<file path="src/rtl/approx_seq_mult_if.sv">
// rtl/approx_seq_mult_if.sv - start/busy/done handshake bundle for approx_seq_mult
interface approx_seq_mult_if #(
    parameter int A_WIDTH = 16,
    parameter int B_WIDTH = 16
);
    logic                       start;
    logic [A_WIDTH-1:0]         a;
    logic [B_WIDTH-1:0]         b;
    logic                       approx_en;
    logic                       busy;
    logic                       done;
    logic [A_WIDTH+B_WIDTH-1:0] m;

    // Requester side: issues operands, watches status and result
    modport master (
        output start, a, b, approx_en,
        input  busy, done, m
    );

    // Multiplier side
    modport slave (
        input  start, a, b, approx_en,
        output busy, done, m
    );
endinterface

</file>
<file path="src/rtl/approx_seq_mult.sv">
// rtl/approx_seq_mult.sv - radix-4 iterative multiplier with optional LSB-column truncation
module approx_seq_mult #(
    parameter int A_WIDTH = 16,
    parameter int B_WIDTH = 16,
    parameter int TRUNC   = 8
) (
    input  logic               clk,
    input  logic               rst,
    approx_seq_mult_if.slave   bus
);
    localparam int P  = A_WIDTH + B_WIDTH;
    localparam int N  = B_WIDTH / 2;
    localparam int IW = (N > 1) ? $clog2(N) : 1;

    localparam logic [1:0] ST_IDLE = 2'd0;
    localparam logic [1:0] ST_RUN  = 2'd1;
    localparam logic [1:0] ST_DONE = 2'd2;

    logic [1:0]         state_q, state_d;
    logic [A_WIDTH-1:0] a_q, a_d;
    logic [B_WIDTH-1:0] b_q, b_d;
    logic               approx_q, approx_d;
    logic [P-1:0]       acc_q, acc_d;
    logic [IW-1:0]      i_q, i_d;
    logic [P-1:0]       m_q, m_d;

    logic [A_WIDTH+1:0] pp;
    logic [P-1:0]       term_raw;
    logic [P-1:0]       term;
    logic [P-1:0]       keep_mask;

    // Columns at or above TRUNC survive truncation; computed once from the parameter
    always_comb begin
        keep_mask = '0;
        for (int k = 0; k < P; k++) begin
            keep_mask[k] = (k >= TRUNC);
        end
    end

    // Partial product of the current digit; b_q is shifted down so the digit is always its LSBs.
    // The mask applies to absolute product columns, so it is applied after the 2i shift.
    always_comb begin
        pp       = a_q * b_q[1:0];
        term_raw = P'(pp) << {i_q, 1'b0};
        term     = approx_q ? (term_raw & keep_mask) : term_raw;
    end

    // Next-state logic for accept, digit accumulation and completion
    always_comb begin
        state_d  = state_q;
        a_d      = a_q;
        b_d      = b_q;
        approx_d = approx_q;
        acc_d    = acc_q;
        i_d      = i_q;
        m_d      = m_q;
        case (state_q)
            ST_RUN: begin
                acc_d = acc_q + term;
                b_d   = b_q >> 2;
                i_d   = i_q + 1'b1;
                if (i_q == IW'(N - 1)) begin
                    m_d     = acc_q + term;
                    state_d = ST_DONE;
                end
            end
            default: begin
                // IDLE and DONE both accept; DONE falls back to IDLE otherwise
                if (bus.start) begin
                    a_d      = bus.a;
                    b_d      = bus.b;
                    approx_d = bus.approx_en;
                    acc_d    = '0;
                    i_d      = '0;
                    state_d  = ST_RUN;
                end else begin
                    state_d = ST_IDLE;
                end
            end
        endcase
    end

    // State registers; reset discards any in-flight operation and clears the result
    always_ff @(posedge clk or posedge rst) begin
        if (rst) begin
            state_q  <= ST_IDLE;
            a_q      <= '0;
            b_q      <= '0;
            approx_q <= 1'b0;
            acc_q    <= '0;
            i_q      <= '0;
            m_q      <= '0;
        end else begin
            state_q  <= state_d;
            a_q      <= a_d;
            b_q      <= b_d;
            approx_q <= approx_d;
            acc_q    <= acc_d;
            i_q      <= i_d;
            m_q      <= m_d;
        end
    end

    assign bus.busy = (state_q == ST_RUN);
    assign bus.done = (state_q == ST_DONE);
    assign bus.m    = m_q;
endmodule

</file>
<file path="src/flat_wrapper.sv">
// flat-port wrapper written by rule: the top's interface ports become plain ports
module approx_seq_mult_flat 
#(
    parameter int A_WIDTH = 16,
    parameter int B_WIDTH = 16,
    parameter int TRUNC   = 8
)
  (clk, rst, bus_start, bus_a, bus_b, bus_approx_en, bus_busy, bus_done, bus_m);
  approx_seq_mult_if #(.A_WIDTH(A_WIDTH), .B_WIDTH(B_WIDTH)) bus_i ();
  input  logic clk;
  input  logic rst;
  input wire logic [$bits(bus_i.start)-1:0] bus_start;
  input wire logic [$bits(bus_i.a)-1:0] bus_a;
  input wire logic [$bits(bus_i.b)-1:0] bus_b;
  input wire logic [$bits(bus_i.approx_en)-1:0] bus_approx_en;
  output wire logic [$bits(bus_i.busy)-1:0] bus_busy;
  output wire logic [$bits(bus_i.done)-1:0] bus_done;
  output wire logic [$bits(bus_i.m)-1:0] bus_m;
  assign bus_i.start = bus_start;
  assign bus_i.a = bus_a;
  assign bus_i.b = bus_b;
  assign bus_i.approx_en = bus_approx_en;
  assign bus_busy = bus_i.busy;
  assign bus_done = bus_i.done;
  assign bus_m = bus_i.m;
  approx_seq_mult #(.A_WIDTH(A_WIDTH), .B_WIDTH(B_WIDTH), .TRUNC(TRUNC)) u_core (.clk(clk), .rst(rst), .bus(bus_i));
endmodule
</file>
<file path="config.mk">
export PLATFORM = asap7
export DESIGN_NAME = approx_seq_mult_flat
export DESIGN_NICKNAME = d
export VERILOG_FILES = /design/src/rtl/approx_seq_mult_if.sv /design/src/rtl/approx_seq_mult.sv /design/src/flat_wrapper.sv
export SDC_FILE = /design/constraint.sdc
export NUM_CORES = 1
export LEC_CHECK = 0
export BUFFER_PORTS_ARGS = -buffer_cell BUFx2_ASAP7_75t_R
export CAP_MARGIN = 20
export CORE_UTILIZATION = 35
export CORNER = BC
export DETAILED_ROUTE_END_ITERATION = 8
export PLACE_DENSITY_LB_ADDON = 0.08
export SLEW_MARGIN = 20
export SYNTH_ARGS = -nofsm -noshare
export SYNTH_HDL_FRONTEND = slang
export SYNTH_SLANG_ARGS = --single-unit
</file>
<file path="constraint.sdc">
# times in ps, capacitances in fF
create_clock -name clk -period 660 [get_ports clk]
set_input_delay 132 -clock clk [delete_from_list [all_inputs] [get_ports clk]]
set_output_delay 132 -clock clk [all_outputs]
set_load 2 [all_outputs]
</file>
== Word level (Yosys, flattened, before mapping) ==
Index checks and enable logic that the tools add are counted.

* Reduce and logical (&&, ||, !) cells: 3
* Multiply operators: 1
* Shifts and indexed selects: 1
* Equality and inequality tests: 4
* Mux-type cells: 10
* Bitwise gates (word level): 1
* Add/sub/neg operators: 2

{| class="wikitable"
|+ Operators with widths
! operator !! count
|-
| two-way mux 32 bit || 2
|-
| adder 32 bit || 1
|-
| two-way mux 16 bit || 2
|-
| left shift 18 x 4 -> 32 bit || 1
|-
| multiplier 16 x 2 -> 18 bit || 1
|-
| two-way mux 8 bit || 1
|-
| two-way mux 3 bit || 2
|-
| two-way mux 2 bit || 2
|-
| AND reduction 2 bit || 2
|-
| adder 3 x 1 -> 3 bit, second input constant || 1
|-
| == test 3 bit, second input constant || 1
|-
| == test 2 x 1 -> 1 bit, second input constant || 1
|-
| == test 2 bit, second input constant || 1
|-
| inequality test 2 x 1 -> 1 bit, second input constant || 1
|-
| nonzero test 2 bit || 1
|-
| two-way mux 1 bit || 1
|-
| NOT 1 bit || 1
|}

* Register bits after elaboration: 102
* Logic and storage cells: 29
* Output and inout port bits: 34

== Depth between registers and ports, before layout ==
Gate-level depths: netlist of run 1.

* Word-level depth: 5
* Depth in mapped cells: 26

== Least setup slack after synthesis of run 1 ==
Ideal clock, no wire load.

* Path type: flip-flop to flip-flop
* Start: reg u_core.b_q[0]
* End: reg u_core.acc_q[31]
* Arrival time: 570.9 ps
* Setup slack: 73.9 ps
* Period minus slack after synthesis: 586.1 ps
* Stages on the path, launching flop included: 26
* Library setup time: 15.2 ps
* Path buffers: 4
* Cell sequence: DFFASRHQNx1 -> BUFx6f -> BUFx12f -> BUFx12f -> OR2x2 -> OR3x1 -> INVx1 -> FAx1 -> INVx1 -> AO21x1 -> AND3x1 -> FAx1 -> FAx1 -> FAx1 -> INVx1 -> MAJx2 -> MAJx2 -> MAJx2 -> MAJx2 -> AO32x1 -> AO21x1 -> AO21x2 -> AO211x2 -> BUFx3 -> OA33x2 -> NAND2x1

* Longest elaborated chain between the ends: 5

{| class="wikitable"
|+ RTL lines
! element !! RTL line !! text
|-
| start, declared || approx_seq_mult.sv:21 || <nowiki>logic [B_WIDTH-1:0] b_q, b_d;</nowiki>
|-
| start signal, assigned || approx_seq_mult.sv:88 || <nowiki>b_q <= '0;</nowiki>
|-
| start signal, assigned || approx_seq_mult.sv:96 || <nowiki>b_q <= b_d;</nowiki>
|-
| multiplier 16 x 2 -> 18 bit (*) || approx_seq_mult.sv:43 || <nowiki>pp = a_q * b_q[1:0];</nowiki>
|-
| left shift 18 x 4 -> 32 bit (*) || approx_seq_mult.sv:44 || <nowiki>term_raw = P'(pp) << {i_q, 1'b0};</nowiki>
|-
| two-way mux 8 bit || approx_seq_mult.sv:45 || <nowiki>term = approx_q ? (term_raw & keep_mask) : term_raw;</nowiki>
|-
| adder 32 bit (*) || approx_seq_mult.sv:59 || <nowiki>acc_d = acc_q + term;</nowiki>
|-
| two-way mux 32 bit (*) || approx_seq_mult.sv:57 || <nowiki>case (state_q)</nowiki>
|-
| end signal, assigned || approx_seq_mult.sv:90 || <nowiki>acc_q <= '0;</nowiki>
|-
| end signal, assigned || approx_seq_mult.sv:98 || <nowiki>acc_q <= acc_d;</nowiki>
|-
| end, declared || approx_seq_mult.sv:23 || <nowiki>logic [P-1:0] acc_q, acc_d;</nowiki>
|}

Every way passes the cells marked *; elsewhere a longest branch is shown, timed or not.
A chain may end at the register's enable or synchronous reset.

== Worst setup path in the final report of run 1 ==
* Start: reg u_core.b_q[0]
* End: reg u_core.m_q[31] (netlist: u_core.bus.m[31])

* Longest elaborated chain between the ends: 4

{| class="wikitable"
|+ RTL lines
! element !! RTL line !! text
|-
| multiplier 16 x 2 -> 18 bit (*) || approx_seq_mult.sv:43 ||
|-
| left shift 18 x 4 -> 32 bit (*) || approx_seq_mult.sv:44 ||
|-
| two-way mux 8 bit || approx_seq_mult.sv:45 ||
|-
| adder 32 bit (*) || approx_seq_mult.sv:63 || <nowiki>m_d = acc_q + term;</nowiki>
|-
| end signal, assigned || approx_seq_mult.sv:100 || <nowiki>m_q <= m_d;</nowiki>
|-
| end, declared || approx_seq_mult.sv:25 || <nowiki>logic [P-1:0] m_q, m_d;</nowiki>
|}

Marks and branches as above.

==> metrics.txt, run 1 <==
status=complete, no violations; Synth top area share=25.1%; Vias=11621; Core ar.=around 440 um2; Startpoint Class=flop; endpoints failing hold=0; top cells by area, synth=DFFASRHQNx1, NAND2x1, XNOR2x2; max-slew violation count=0; post-CTS sizing=0; Vias per Instance=7.88; Cells after Synth=1200; Yosys top cell by area=DFFASRHQNx1; WL final=3920 um; initial core utilization=35.4%; Total GRT Usage=8.89%; Fin Hold WS=38.9 ps; Root Driver=BUFx4; GRT overflow=0; Clock Path Buffers=2; cts-stage hold buffer count=0; worst endpoint required time=702 ps; HP Class=flop to flop; Syn Std Cell Area=154 um2; DRT antenna net count=0; H-tree levels=3; Worst-Margin Slew=~230 ps; fin nets=1356; I/O pin count=70; Setup Skew=6.24 ps; Max Fclk=1.69 GHz; Cell variety after synth=47; DRT Pass-1 Iters=3; Die Footprint=529 um2; Ys Warns=1; CP max FO=45; crit-path cells=BUFx3 > NOR2x1 > FAx1 > INVx1 > AO21x1 > AND3x1 > FAx1 > FAx1 > FAx1 > INVx1 > MAJx2 > MAJx2 > MAJx2 > MAJx2 > AO32x1 > AO21x1 > AO21x2 > AO211x2 > OA211x2 > OA211x2; initial DRC count=320; CP delay by family, top=adder cells; die height=23.0 um; CTS clk-pin slew, worst paths=26 ps; fin util=38.0%; Final Cycle Share=around 90%; most common cell in the synthesized netlist=NAND2x1; RePlAce Congestion=0.590; Area Growth Syn to Fin=7.28%; PortBufs=69; n_diodes=0; Skew-Pair Late Insertion Delay=57 ps; post-synthesis sequential area ratio=between 20% and 30%; first-pass GRT wire length=~5900 um; Die X-Extent=23.0 um; critical path's largest stage delay=a little under 60 ps; min Tclk post-route=593 ps; # DRC=0; post-CTS setup buffer count=0; Arrival @ worst endpoint=636 ps; WP buf/inv=3; WL/cell=2.66 um; hpwl dp=roughly 3000 um; FP Rows=77; Critical-path top delay cell=FAx1; share of synthesized flip-flops with an asynchronous set or reset=100%; final setup fails=0; Max transition margin=29.1%; vias in the first global route=roughly 10000; number of CTS-inserted buffers=9; flops & latches, synth=between 100 and 150; Synth top cells by count=NAND2x1, DFFASRHQNx1, INVx1; RSZ-0062 raised after global routing=no; Critical Path End Type=flop; setup TNS=0 ps; synthesized area per cell=0.129 um2; CTS tree=built; Crit Path Class=flop to flop; largest net degree at the start of global routing=103; ys flop type=DFFASRHQNx1; total of max-cap violations=0; CTS sink cnt=between 100 and 150; share of cells above drive strength 1=33.9%
==> state kept, by name (all words and copies together) (netlist names) <==
| signal | flops |
|---|---|
| u_core.bus.m | 32 |
| u_core.state_q | 2 |
| u_core.a_q | 16 |
| u_core.b_q | 16 |
| u_core.i_q | 3 |
| u_core.acc_q | 32 |
| u_core.approx_q | 1 |
==> per-stage QoR <==
stage | instances | setup WS, ps | instance area (um2)
floorplan | 1301 | 73.9 | 159
global placement | 1457 | 77.6 | 163
detailed placement | 1457 | 70.6 | 163
CTS | 1473 | 64.8 | 165
global route | 1474 | 38.1 | 166
finish | 1474 | 66.9 | 166
==> cells in the final DEF, fill, tap and decap left out, types with 7 or more instances in the layout <==
master       Yosys  final
AND3x1          49     49
XOR2x2          15     15
MAJx2           13     13
AND4x1          22     22
NAND3x1         13     13
OR3x1           53     53
INVx1           89     88
BUFx4            0      9
OA21x2          68     68
OR4x1           24     24
OAI22x1         14     14
OR5x1            9      9
NOR3x1          15     15
AO221x1          7      7
AOI21x1         32     32
OA211x2         34     34
OA31x2          18     18
AO211x2         18     18
OR2x2           40     40
NAND2x1        111    111
AOI211x1        14     14
AO32x1          20     20
DFFASRHQNx1    102    102
AO31x2           9      9
BUFx3            7     11
AND2x2          69     69
OAI21x1         29     29
TIEHIx1          1    102
NOR2x1          63     63
XNOR2x2         50     50
BUFx2           66     69
AO21x1          83     83
==> logic make-up after synthesis <==
logic type / synth area share, %
buf+inv: 6.70
flops: 25.1
fa+ha+maj: 1.77
other cells: 0.0283
simple gates: 29.2
xor+xnor: 6.76
compound gates: 30.5
==> per-layer routing <==
layer | vias to the layer above | share of wire (%) | routed length (um) | global-route usage [%]
M7 | - | 0 | 0 | 0
M6 | 0 | 0 | 0 | 0
M5 | 0 | 1.3 | 52 | 1.43
M4 | 42 | 5.4 | 211 | 1.98
M3 | 432 | 51 | 2020 | 18.5
M2 | 6745 | 42 | 1640 | 21.1
M1 | 4402 | - | - | -
==> final timing paths <==
check	start	end	slack [ps]	cells after the start
worst max register to register	u_core.b_q[0]$_DFFE_PP0P_	u_core.bus.m[31]$_DFFE_PP0P_	67	20
worst min register to register	u_core.b_q[15]$_DFFE_PP0P_	u_core.b_q[13]$_DFFE_PP0P_	39	1
max in group asynchronous	rst	u_core.acc_q[28]$_DFFE_PP0P_	495	4
worst max-delay path	u_core.b_q[0]$_DFFE_PP0P_	u_core.bus.m[31]$_DFFE_PP0P_	67	20
worst min-delay path	u_core.b_q[15]$_DFFE_PP0P_	u_core.b_q[13]$_DFFE_PP0P_	39	1
min in group asynchronous	rst	u_core.b_q[9]$_DFFE_PP0P_	84	3
==> cell type report <==
cell class	count	area (um2)
well taps	154	4.49
clock inverters	7	1.37
clock buffers	9	0.919
fillers	2320	270
repair buffers	82	6.46
tie cells	102	4.46
multi-input cells	929	105
inverters	89	3.91
flip-flops and latches	102	38.7
Power of run 1 is not shown: default switching activity piles up to over one toggle a cycle in this logic, so the estimate is an artifact.
==> inputs of run 2 (changes only) <==
- MAX_ROUTING_LAYER: default -> M5
==> run 2 against run 1 <==
Global-route usage up 2.6 points. Sequential cell count unchanged. Non-clock buffer count unchanged. Via count down 2.0%. Wire length down 0.71%. Utilization about the same. Sequential share of layout area about the same. Maximum frequency up 0.45%. Critical path depth unchanged. Die area unchanged. Clock-buffer cell count up 1. Critical path type unchanged. Critical endpoint unchanged.
==> metrics.txt, run 2 (synthesized netlist as in run 1, its figures left out) <==
Final Cycle Share=89.5% (was 89.9%); Max transition margin=29.5% (was 29.1%); Setup Skew=7.21 ps (was 6.24 ps); final setup fails=0 (unchanged); number of CTS-inserted buffers=9 (unchanged); Worst-Margin Slew=226 ps (was 227 ps); Die Footprint=529 um2 (unchanged); GRT M3 Usage=18.6% (was 18.5%); CP Capture Point=u_core.bus.m[31]$_DFFE_PP0P_ (unchanged); # DRC=0 (unchanged); endpoints failing hold=0 (unchanged); Die X-Extent=23.0 um (unchanged); PortBufs=69 (unchanged); H-tree levels=3 (unchanged); CP max FO=45 (unchanged); first-pass GRT wire length=5860 um (was 5940 um); Vias=11389 (was 11621); post-CTS sizing=0 (unchanged); Critical Path End Type=flop (unchanged); Vias per Instance=7.73 (was 7.88); largest net degree at the start of global routing=103 (unchanged); WL final=3890 um (was 3920 um); Core ar.=436 um2 (unchanged); setup TNS=0 ps (unchanged); initial DRC count=253 (was 320); min Tclk post-route=590 ps (was 593 ps); fin nets=1356 (unchanged); DRT antenna net count=0 (unchanged); most common cell after layout, fill and taps aside=NAND2x1 (unchanged); WL/cell=2.64 um (was 2.66 um); cts-stage hold buffer count=0 (unchanged); initial core utilization=35.4% (unchanged); FP Rows=77 (unchanged); n_diodes=0 (unchanged); Crit Path Class=flop to flop (unchanged); RePlAce Congestion=0.625 (was 0.590); DRT Pass-1 Iters=4 (was 3); Max Fclk=1.69 GHz (about the same); Startpoint Class=flop (unchanged); critical path's largest stage delay=57 ps (was 58 ps); die height=23.0 um (unchanged); R2R Setup Slk=70 ps (was 67 ps); Fillers=2270 (was 2320); reg2reg start=u_core.b_q[0]$_DFFE_PP0P_ (unchanged); share of cells above drive strength 1=33.9% (unchanged); hpwl dp=3020 um (was 3010 um); CTS tree=built (unchanged); CTS sink cnt=102 (unchanged); HP Class=flop to flop (unchanged); Total GRT Usage=11.4% (was 8.89%); post-CTS setup buffer count=0 (unchanged); crit-path cells=BUFx3 > NOR2x1 > FAx1 > INVx1 > AO21x1 > AND3x1 > FAx1 > FAx1 > FAx1 > INVx1 > MAJx2 > MAJx2 > MAJx2 > MAJx2 > AO32x1 > AO21x1 > AO21x2 > AO211x2 > OA211x2 > OA211x2 (unchanged); grt peak-use layer=M2 (unchanged); M2 global-route usage=20.9% (was 21.1%); max-slew violation count=0 (unchanged); Root Driver=BUFx4 (unchanged); Area Growth Syn to Fin=7.20% (was 7.28%); I/O pin count=70 (unchanged); RSZ-0062 raised after global routing=no (unchanged); Clock Path Buffers=2 (unchanged); Critical-path top delay cell=FAx1 (unchanged); end of the worst register-to-register path=u_core.bus.m[31]$_DFFE_PP0P_ (unchanged); Crit. Startpoint=u_core.b_q[0]$_DFFE_PP0P_ (unchanged); worst endpoint required time=703 ps (was 702 ps); total of max-cap violations=0 (unchanged); R2R depth=20 (unchanged); status=complete, no violations (unchanged); Skew-Pair Late Insertion Delay=57 ps (about the same); Arrival @ worst endpoint=633 ps (was 636 ps); CTS clk-pin slew, worst paths=24 ps (was 26 ps); most frequent cells in the layout=NAND2x1, DFFASRHQNx1, TIEHIx1 (unchanged); GRT overflow=0 (unchanged); M4 Resource Use GR=1.58% (was 1.98%); vias in the first global route=10322 (was 10465)
run 2: cell count changes in the layout (fill, tap and decap cells not counted):
| cell | change |
|---|---|
| BUFx12 | +1 |
| INVx5 | -1 |
| INVx3 | +1 |
| CKINVDCx8 | -1 |
run 2: final cells by class:
| type | instances | area [um2] | area share [%] |
|---|---|---|---|
| repair buffers | 82 | 6.46 | 3.90 |
| multi-input cells | 929 | 105 | 63.6 |
| clock inverters | 6 | 1.02 | 0.617 |
| tie cells | 102 | 4.46 | 2.70 |
| well taps | 154 | 4.49 | 2.71 |
| inverters | 89 | 3.91 | 2.36 |
| flip-flops and latches | 102 | 38.7 | 23.4 |
| clock buffers | 10 | 1.15 | 0.696 |
run 2: worst max-delay path, delay by kind of cell (launching register included):
family	cells	cell delay (ps)
AOI/OAI and AO/OA	7	174
adders and majority gates	8	227
buffers and inverters	3	76
DFF	1	45
and+or+nand+nor	2	46
run 2: metrics by stage:
step / util (%) / area [um2] / hold slack (ps) / std cells / worst slack, ps
final: 38.0 / 165 / 36.8 / 1474 / 69.6
after global routing: 38.0 / 165 / 38.7 / 1474 / 41.4
after CTS: 37.9 / 165 / 36.9 / 1473 / 65.5
after detailed placement: 37.4 / 163 / 38.5 / 1457 / 68.6
after global placement: 37.4 / 163 / 38.1 / 1457 / 74.5
after floorplan: - / 159 / 37.2 / 1301 / 73.9
run 2: how the worst min path moves through the flow:
stage                                          start                    endpoint  cells past startpoint
after floorplan            u_core.b_q[2]$_DFFE_PP0P_   u_core.b_q[0]$_DFFE_PP0P_                      1
after global placement    u_core.b_q[12]$_DFFE_PP0P_  u_core.b_q[10]$_DFFE_PP0P_                      1
after detailed placement  u_core.b_q[12]$_DFFE_PP0P_  u_core.b_q[10]$_DFFE_PP0P_                      1
after CTS                  u_core.b_q[8]$_DFFE_PP0P_   u_core.b_q[6]$_DFFE_PP0P_                      1
after global routing       u_core.b_q[8]$_DFFE_PP0P_   u_core.b_q[6]$_DFFE_PP0P_                      1
final                      u_core.b_q[8]$_DFFE_PP0P_   u_core.b_q[6]$_DFFE_PP0P_                      1
run 2: routing by layer:
layer | wire (um) | vias to the layer above
M4 | 155 | 44
M6 | 0 | 0
M7 | 0 | -
M1 | - | 4401
M5 | 49 | 0
M2 | 1680 | 6533
M3 | 2000 | 411
Power of run 2 is left out for the same reason.
==> inputs of run 3 (changes only) <==
- PLACE_DENSITY_LB_ADDON: 0.08 -> 0.15
==> run 3 against run 2 <==
Utilization about the same. Global-route usage is 0.18 points lower. First-iteration DRC count is 23% higher. Worst setup slack worse by 4.5 ps. Register-to-register slack worse by 4 ps. Sequential cell count did not move. Sequential share of layout area is essentially flat. Via count is 1.6% higher. Largest cell class unchanged. Die area did not move. Hold slack better by 0.41 ps. Final cell count about the same. Critical endpoint unchanged. Non-clock buffer count increased by 1.
==> metrics.txt, run 3 (synthesized netlist as in run 1, its figures left out) <==
Clock Path Buffers=2 (unchanged); initial core utilization=35.4% (unchanged); Core ar.=436 um2 (unchanged); largest net degree at the start of global routing=65 (was 103); GRT overflow=0 (unchanged); end of the worst register-to-register path=u_core.bus.m[31]$_DFFE_PP0P_ (unchanged); WL M4=196 um (was 155 um); Final Cycle Share=90.1% (was 89.5%); RePlAce Congestion=0.676 (was 0.625); CTS tree=built (unchanged); PortBufs=69 (unchanged); Final Instance Area=165 um2 (about the same); Max transition margin=27.4% (was 29.5%); Hold EP=u_core.b_q[4]$_DFFE_PP0P_ (was u_core.b_q[6]$_DFFE_PP0P_); Max Fclk=1.68 GHz (was 1.69 GHz); Root Driver=BUFx4 (unchanged); setup TNS=0 ps (unchanged); # DRC=0 (unchanged); Vias=11570 (was 11389); post-CTS setup buffer count=0 (unchanged); post-CTS sizing=0 (unchanged); H-tree levels=3 (unchanged); Setup Skew=6.84 ps (was 7.21 ps); crit-path cells=BUFx3 > NOR2x1 > FAx1 > INVx1 > AO21x1 > AND3x1 > FAx1 > FAx1 > FAx1 > INVx1 > MAJx2 > MAJx2 > MAJx2 > MAJx2 > AO32x1 > AO21x1 > AO21x2 > AO211x2 > OA211x2 > OA211x2 (unchanged); CTS sink cnt=102 (unchanged); worst endpoint required time=702 ps (was 703 ps); DRT antenna net count=0 (unchanged); number of CTS-inserted buffers=9 (unchanged); Critical Path End Type=flop (unchanged); most frequent cells in the layout=NAND2x1, DFFASRHQNx1, TIEHIx1 (unchanged); M3 routed WL=1870 um (was 2000 um); Die Footprint=529 um2 (unchanged); Arrival @ worst endpoint=637 ps (was 633 ps); n_diodes=0 (unchanged); FP Rows=77 (unchanged); R2R Setup Slk=65 ps (was 70 ps); Total GRT Usage=11.3% (was 11.4%); Startpoint Class=flop (unchanged); Crit Path Class=flop to flop (unchanged); Critical-path top delay cell=FAx1 (unchanged); max-slew violation count=0 (unchanged); Skew-Pair Late Insertion Delay=58 ps (was 57 ps); Worst-Margin Slew=232 ps (was 226 ps); R2R depth=20 (unchanged); critical path's largest stage delay=59 ps (was 57 ps); status=complete, no violations (unchanged); vias in the first global route=10231 (was 10322); final setup fails=0 (unchanged); Area Growth Syn to Fin=7.24% (was 7.20%); RSZ-0062 raised after global routing=no (unchanged); most common cell after layout, fill and taps aside=NAND2x1 (unchanged); total of max-cap violations=0 (unchanged); Cell Area, Placed=163 um2 (about the same); endpoints failing hold=0 (unchanged); WL final=3820 um (was 3890 um); Vias per Instance=7.84 (was 7.73); Hold Path Stages=1 (unchanged); Die X-Extent=23.0 um (unchanged); first-pass GRT wire length=5800 um (was 5860 um); WL M2=1690 um (was 1680 um); share of cells above drive strength 1=34.0% (was 33.9%); I/O pin count=70 (unchanged); hpwl dp=2930 um (was 3020 um); cts-stage hold buffer count=0 (unchanged); fin nets=1357 (was 1356); WL/cell=2.59 um (was 2.64 um); hold path start=u_core.b_q[6]$_DFFE_PP0P_ (was u_core.b_q[8]$_DFFE_PP0P_); DRT Pass-1 Iters=4 (unchanged); reg2reg start=u_core.b_q[0]$_DFFE_PP0P_ (unchanged); HP Class=flop to flop (unchanged); CTS clk-pin slew, worst paths=25 ps (was 24 ps); die height=23.0 um (unchanged); CP max FO=45 (unchanged); min Tclk post-route=595 ps (was 590 ps); initial DRC count=312 (was 253)
[run 3: cell types whose count changed in the layout (fill, tap and decap cells not counted), sizes merged]
cell	change
BUF	+1
[run 3: worst max-delay path by stage]
stage,startpoint,to,slack (ps)
floorplan,u_core.b_q[0]$_DFFE_PP0P_,u_core.acc_q[31]$_DFFE_PP0P_,74
global placement,u_core.b_q[0]$_DFFE_PP0P_,u_core.bus.m[31]$_DFFE_PP0P_,75
detailed placement,u_core.b_q[0]$_DFFE_PP0P_,u_core.bus.m[31]$_DFFE_PP0P_,68
CTS,u_core.b_q[0]$_DFFE_PP0P_,u_core.bus.m[31]$_DFFE_PP0P_,63
global route,u_core.b_q[0]$_DFFE_PP0P_,u_core.bus.m[31]$_DFFE_PP0P_,39
finish,u_core.b_q[0]$_DFFE_PP0P_,u_core.bus.m[31]$_DFFE_PP0P_,65
[run 3: layout make-up]
class	count	area (um2)
clock buffers	10	0.991
clock inverters	6	1.04
fillers	2234	270
inverters	89	3.91
multi-input cells	929	105
flip-flops and latches	102	38.7
well taps	154	4.49
tie cells	102	4.46
repair buffers	83	6.66
[run 3: critical path, delay by kind of cell, from the launching register on]
family | cells | cell delay (ps)
buffers and inverters | 3 | 72
adders and majority gates | 8 | 231
and+or+nand+nor | 2 | 46
AOI/OAI and AO/OA | 7 | 175
DFF | 1 | 45
[run 3: routing by layer]
metal | share of wire (%) | vias up | GRT usage (%)
M3 | 49 | 480 | 17.2
M2 | 44 | 6639 | 21.6
M6 | 0 | 0 | -
M4 | 5.1 | 48 | 1.73
M5 | 1.4 | 0 | 1.54
M1 | - | 4403 | -
M7 | 0 | - | -
[run 3: per-stage QoR]
stage | worst slack [ps] | utilization (%) | hold WS (ps) | cells
2_1_floorplan | 73.9 | - | 37.2 | 1301
3_3_place_gp | 75.4 | 37.4 | 38.7 | 1457
3_5_place_dp | 67.8 | 37.4 | 38.9 | 1457
4_1_cts | 63.0 | 37.9 | 37.3 | 1473
5_1_grt | 38.9 | 38.0 | 38.7 | 1475
6_report | 65.1 | 38.0 | 37.2 | 1475
Power of run 3 is left out for the same reason.
